<file path="src/rtl/pipelined_barrel_shifter.sv">
// Pipelined SLL/SRL/SRA barrel shifter: one mux level per shift-amount bit, each level registered,
// with a valid/ready handshake and whole-pipe stall on output backpressure.
module pipelined_barrel_shifter #(
  parameter int unsigned WIDTH  = 32,
  parameter int unsigned LEVELS = $clog2(WIDTH)
) (
  input  logic             clk,
  input  logic             rst,
  input  logic             in_valid,
  output logic             in_ready,
  input  logic [WIDTH-1:0] dataA,
  input  logic [WIDTH-1:0] dataB,
  input  logic [5:0]       Signal,
  output logic             out_valid,
  input  logic             out_ready,
  output logic [WIDTH-1:0] dataOut,
  output logic             out_err
);

  localparam logic [5:0] FnSll = 6'b000000;
  localparam logic [5:0] FnSrl = 6'b000010;
  localparam logic [5:0] FnSra = 6'b000011;

  if (WIDTH < 2 || (WIDTH & (WIDTH - 1)) != 0 || LEVELS != $clog2(WIDTH)) begin : gParamCheck
    $error("pipelined_barrel_shifter: WIDTH must be a power of two >= 2; LEVELS is derived");
  end

  logic              advance;
  logic              inOpLegal;
  logic              inAmtLegal;
  logic              inErr;

  // Stage registers
  logic              validQ [LEVELS];
  logic              errQ   [LEVELS];
  logic              leftQ  [LEVELS];
  logic              fillQ  [LEVELS];
  logic [WIDTH-1:0]  dataQ  [LEVELS];
  logic [LEVELS-1:0] amtQ   [LEVELS];

  // What each level sees at its input
  logic              srcValid [LEVELS];
  logic              srcErr   [LEVELS];
  logic              srcLeft  [LEVELS];
  logic              srcFill  [LEVELS];
  logic [WIDTH-1:0]  srcData  [LEVELS];
  logic [LEVELS-1:0] srcAmt   [LEVELS];
  logic [WIDTH-1:0]  nextData [LEVELS];

  assign advance   = !validQ[LEVELS-1] || out_ready;
  assign in_ready  = advance && !rst;
  assign out_valid = validQ[LEVELS-1];
  assign dataOut   = dataQ[LEVELS-1];
  assign out_err   = errQ[LEVELS-1];

  always_comb begin
    inOpLegal  = (Signal == FnSll) || (Signal == FnSrl) || (Signal == FnSra);
    inAmtLegal = ((dataB >> LEVELS) == '0);
    inErr      = !(inOpLegal && inAmtLegal);
  end

  // Illegal ops enter as zero data with zero fill, so every later level keeps them at zero.
  always_comb begin
    srcValid[0] = in_valid;
    srcErr[0]   = inErr;
    srcLeft[0]  = (Signal == FnSll);
    srcFill[0]  = (Signal == FnSra) && dataA[WIDTH-1] && !inErr;
    srcData[0]  = inErr ? '0 : dataA;
    srcAmt[0]   = dataB[LEVELS-1:0];
    for (int k = 1; k < LEVELS; k++) begin
      srcValid[k] = validQ[k-1];
      srcErr[k]   = errQ[k-1];
      srcLeft[k]  = leftQ[k-1];
      srcFill[k]  = fillQ[k-1];
      srcData[k]  = dataQ[k-1];
      srcAmt[k]   = amtQ[k-1];
    end
  end

  always_comb begin
    for (int k = 0; k < LEVELS; k++) begin
      nextData[k] = srcData[k];
      if (srcAmt[k][k]) begin
        if (srcLeft[k]) begin
          nextData[k] = srcData[k] << (1 << k);
        end else begin
          nextData[k] = (srcData[k] >> (1 << k)) |
                        ({WIDTH{srcFill[k]}} & ~({WIDTH{1'b1}} >> (1 << k)));
        end
      end
    end
  end

  // The whole pipe moves as one unit; bubbles are never squeezed out.
  always_ff @(posedge clk) begin
    if (rst) begin
      for (int k = 0; k < LEVELS; k++) begin
        validQ[k] <= 1'b0;
        errQ[k]   <= 1'b0;
        leftQ[k]  <= 1'b0;
        fillQ[k]  <= 1'b0;
        dataQ[k]  <= '0;
        amtQ[k]   <= '0;
      end
    end else if (advance) begin
      for (int k = 0; k < LEVELS; k++) begin
        validQ[k] <= srcValid[k];
        errQ[k]   <= srcErr[k];
        leftQ[k]  <= srcLeft[k];
        fillQ[k]  <= srcFill[k];
        dataQ[k]  <= nextData[k];
        amtQ[k]   <= srcAmt[k];
      end
    end
  end

endmodule

</file>
<file path="config.mk">
export PLATFORM = ihp-sg13g2
export DESIGN_NAME = pipelined_barrel_shifter
export DESIGN_NICKNAME = d
export VERILOG_FILES = /design/src/rtl/pipelined_barrel_shifter.sv
export SDC_FILE = /design/constraint.sdc
export NUM_CORES = 1
export LEC_CHECK = 0
export BUFFER_PORTS_ARGS = -buffer_cell sg13g2_buf_2
export CORE_MARGIN = 20
export CORE_UTILIZATION = 25
export DETAILED_ROUTE_END_ITERATION = 7
export PLACE_DENSITY = 0.48
export SLEW_MARGIN = 10
export SYNTH_ARGS = -nofsm -noshare
export SYNTH_HDL_FRONTEND = slang
export SYNTH_SLANG_ARGS = --single-unit
</file>
<file path="constraint.sdc">
create_clock -name clk -period 3.1 [get_ports clk]
set_input_delay 0.155 -clock clk [delete_from_list [all_inputs] [get_ports clk]]
set_output_delay 0.155 -clock clk [all_outputs]
set_load 0.01 [all_outputs]
</file>
Yosys cells after proc, flatten, opt, wreduce, memory -nomap -nowiden
Memory sizes are Yosys's and may differ from the RTL's.
Cells that the tools add are included.
Widths: inputs -> output; s select.

word-level totals
  flip-flop bits (word level) = 0
  RAM bits = 205
  output and inout port bits = 35
  word-level logic and storage cells = 101
  memories kept = 6

cells by class
  equal/unequal tests = 2
  multiplexer cells = 46
  bitwise gates (word level) = 35
  reductions and logical operators = 12

memory list
  memory  words  bits a word  read ports  clocked after Yosys merged registers in  write ports  line  text
  dataQ   5      32           5           0                                        5            38    logic [WIDTH-1:0] dataQ [LEVELS];
  amtQ    5      5            4           0                                        5            39    logic [LEVELS-1:0] amtQ [LEVELS];
  errQ    5      1            5           0                                        5            35    logic errQ [LEVELS];
  fillQ   5      1            4           0                                        5            37    logic fillQ [LEVELS];
  leftQ   5      1            4           0                                        5            36    logic leftQ [LEVELS];
  validQ  5      1            5           0                                        5            34    logic validQ [LEVELS];

operators by type and width
  operator            count
  $mux 32             16
  $logic_not 32->1    1
  $or 16x32->32       1
  $or 24x32->32       1
  $or 28x32->32       1
  $or 30x32->32       1
  $or 31x32->32       1
  $or 1x1->1          30
  $mux 1              25
  $mux 5              5
  $eq 6x2->1 const B  2
  $logic_not 6->1     1
  $logic_and 1x1->1   4
  $logic_not 1->1     3
  $logic_or 1x1->1    3

Longest topological paths before layout
  word-level depth = 9
  depth in mapped cells = 8
  mapped depth without buffers = 5

Least setup slack after synthesis
OpenSTA, ideal clock, no wires.

  path kind = input -> register
  start = input Signal[4]
  end = memory dataQ[0][10]
  arrival time = 922 ps
  slack = 2050 ps
  stages on the path = 6
  path buffers = 2
  cells stage by stage = nor4_2 -> nand4_1 -> or4_1 -> buf_2 -> buf_4 -> o21ai_1

RTL lines
  what         line  text
  from (decl)  13    input logic [5:0] Signal,
  to (decl)    38

==> reports/results.txt <==
outcome = finished with violations
failing checks = fanout limit
antenna viol nets, final = 0
pins over their fanout limit = 1
Post-Syn Instances = 1186
leakage dissipation = 3240 nW
ratio of cells with drive above 1 in the final layout = 0.105
CTS Buffer Depth = 3
Metal3 WL post-DR = 18600 um
WP data arrival = 2.02 ns
Worst Path Required = 3.36 ns
WL Metal4 = 552 um
Cell Chain, Critical Path = nand2b_1 -> nand2b_1 -> inv_1 -> buf_1 -> buf_1 -> buf_1 -> a22oi_1 -> inv_1
number of vias per cell = 5.62
grt total ovfl = 0
combinational share of power = 0.046
worst hold path class = input port to register
H-Tree Depth = 5
switching power = 0.950 mW
syn_area_per_cell = 15.6 um^2
critical path class = register to register
Clock Sinks = 188
hold buffers post-CTS = 9
min Tclk post-route = 1.76 ns
initial antenna violation count = 0
Initial Utilization = 0.254
post-synthesis cell area = 0.0185 mm^2
post_cts resized = 0
nets@finish = 1614
chip height = 312 um
post-DP HPWL = 30000 um
Inserted Diodes = 0
Post-route DRC = 0
Crit. End Element = register
first-pass GRT wire length = 59000 um
Rows = 71
crit share post-route = 0.568
tap cell count = 0
largest net degree at the start of global routing = 17
Fin Setup TNS = 0 ns
synth warn = 1
Max Fanout on Critical Path = 8
Worst Skew = 0.00399 ns
Clock Pin Slew Worst Setup and Hold Paths = 0.03 ns
Seq/Total Area, Yosys = 0.498
max_cap viols = 0
Yosys cell types = 24
worst-margin pin slew = 0.433 ns
part of the power in registers = 0.567
Yosys reg bits = 188
Die ar. = 0.0974 mm^2
Top Metal Used = Metal5
port bufs = 108
Ports = 109
Synth-to-Final Area Change = 21.4%
VDD IR max = 0.00358 V
critical path's largest stage delay = 0.37 ns
Power Density = 265 mW/mm^2
number of buffers created by CTS = 49
final setup vio count = 0
final slew viol count = 0
Slowest cell on crit path = nand2b_1
fillers = 4904
DRT iter0 DRCs = 374
CP Buf/Inv Count = 5
Tot GR Track Use = 0.0507
Core Area = 0.0729 mm^2
CP most frequent cell = buf_1
Clk Latency, worst-skew pair = 0.37 ns
Detailed Routing Iterations Pass 1 = 4
Slew headroom = 0.828
RSZ-0062 raised after global routing = false
Clock Root Buffer = buf_8
endpoints failing hold = 0
vias in the first global route = 9074
CTS tree = built
sw frac = 0.159
wl on Metal2 = 18500 um
CP delay by family, top = buffers and inverters
die width = 312 um
# Post-CTS Setup Buffers = 0
Avg WL per Cell = 24.4 um
Worst Setup Start Kind = register
Int Power = 5.00 mW
total number of vias = 8662
Clk pwr share = 0.387
Final Core Density = 0.308
RD Place Congestion = 0.529
Routed WL = 37700 um
FMAX = 568 MHz
==> stage by stage <==
step | power (mW) | hold WS [ns] | cells | area [um^2] | worst slack [ns]
after global placement | 3.67 | 0.271 | 1480 | 20800 | 1.22
after detailed placement | 3.68 | 0.276 | 1480 | 20800 | 1.20
after CTS | 6.00 | 0.0354 | 1542 | 22500 | 1.24
after floorplan | 3.58 | 0.208 | 1373 | 19900 | 2.05
final | 5.96 | 0.0465 | 1542 | 22500 | 1.34
after global routing | 6.14 | 0.0359 | 1542 | 22500 | 1.04
==> placed cells by master, fill, tap and decap left out, drive strengths merged <==
master / n
dfrbpq: 188
or4: 2
dlygate4sd3: 9
mux2: 92
nor2: 10
nor3: 1
nand2: 181
buf: 289
or2: 20
nand4: 11
and2: 1
a21oi: 12
nor4: 7
nand3: 88
nand2b: 35
o21ai: 201
nor2b: 27
or3: 1
a22oi: 96
inv: 83
tiehi: 188
==> cell usage after synthesis (all sizes together) <==
| library cell | number | area [um^2] |
|---|---|---|
| nand2b | 35 | 318 |
| nor3 | 1 | 9.07 |
| mux2 | 92 | 1670 |
| or3 | 1 | 12.7 |
| tiehi | 1 | 7.26 |
| nand3 | 88 | 798 |
| o21ai | 201 | 1820 |
| buf | 133 | 1010 |
| a22oi | 96 | 1040 |
| or4 | 2 | 29.0 |
| nand4 | 11 | 120 |
| nand2 | 181 | 1310 |
| a21oi | 12 | 109 |
| nor4 | 7 | 87.1 |
| inv | 79 | 430 |
| dfrbpq | 188 | 9210 |
| or2 | 20 | 181 |
| and2 | 1 | 9.07 |
| nor2 | 10 | 76.2 |
| nor2b | 27 | 245 |
==> worst paths after layout <==
| check | slack (ns) | endpoint | startpoint | depth (start not counted) |
|---|---|---|---|---|
| setup / recovery | 1.34 | dataQ[0][75]$_SDFFCE_PN0P_ | validQ[0][4]$_SDFFCE_PN0P_ | 8 |
| hold / removal | 0.05 | dataQ[0][31]$_SDFFCE_PN0P_ | dataA[31] | 3 |
| setup reg to reg | 1.34 | dataQ[0][75]$_SDFFCE_PN0P_ | validQ[0][4]$_SDFFCE_PN0P_ | 8 |
| hold reg to reg | 0.28 | dataQ[0][140]$_SDFFCE_PN0P_ | dataQ[0][140]$_SDFFCE_PN0P_ | 2 |
==> layer usage <==
metal | vias to the layer above | global-route usage
Metal4 | 4 | 0.000174
Metal2 | 3831 | 0.114
Metal1 | 4729 | -
Metal3 | 98 | 0.0907
Metal5 | - | 0
==> layout make-up <==
class / count / area, um^2 / area share
multi-input combinational: 785 / 7850 / 0.349
tie: 188 / 1360 / 0.0607
sequential: 188 / 9210 / 0.410
clock inverter: 4 / 21.8 / 0.000969
inverter: 79 / 430 / 0.0191
timing repair buffer: 249 / 2090 / 0.0930
clock buffer: 49 / 1500 / 0.0670
==> kinds of logic after synthesis <==
logic type	Yosys count	synth area share
flip-flops	188	0.498
AO/OA/AOI/OAI	309	0.161
buffers and inverters	212	0.0778
AND/OR/NAND/NOR	384	0.173
other	1	0.000392
multiplexers	92	0.0902
==> power groups by stage <==
stage                     Sequential (mW)  Clock [mW]  Combinational, mW
after global routing                 3.38        2.45              0.313
final                                3.38        2.30              0.276
after CTS                            3.38        2.35              0.277
after floorplan                      3.39           0              0.185
after detailed placement             3.41           0              0.270
after global placement               3.41           0              0.268
==> worst reg2reg max path: cells and delay by family, from the launching register on <==
family | cells | stage delay [ns]
buf+inv | 5 | 0.95
flops | 1 | 0.17
simple gates | 2 | 0.44
compound gates | 1 | 0.08
==> registers in the layout, indices dropped and copies added (netlist names) <==
signal,count
validQ,5
dataQ,160
errQ,5
amtQ,10
fillQ,4
leftQ,4
Power figures use the tool's default switching activity.
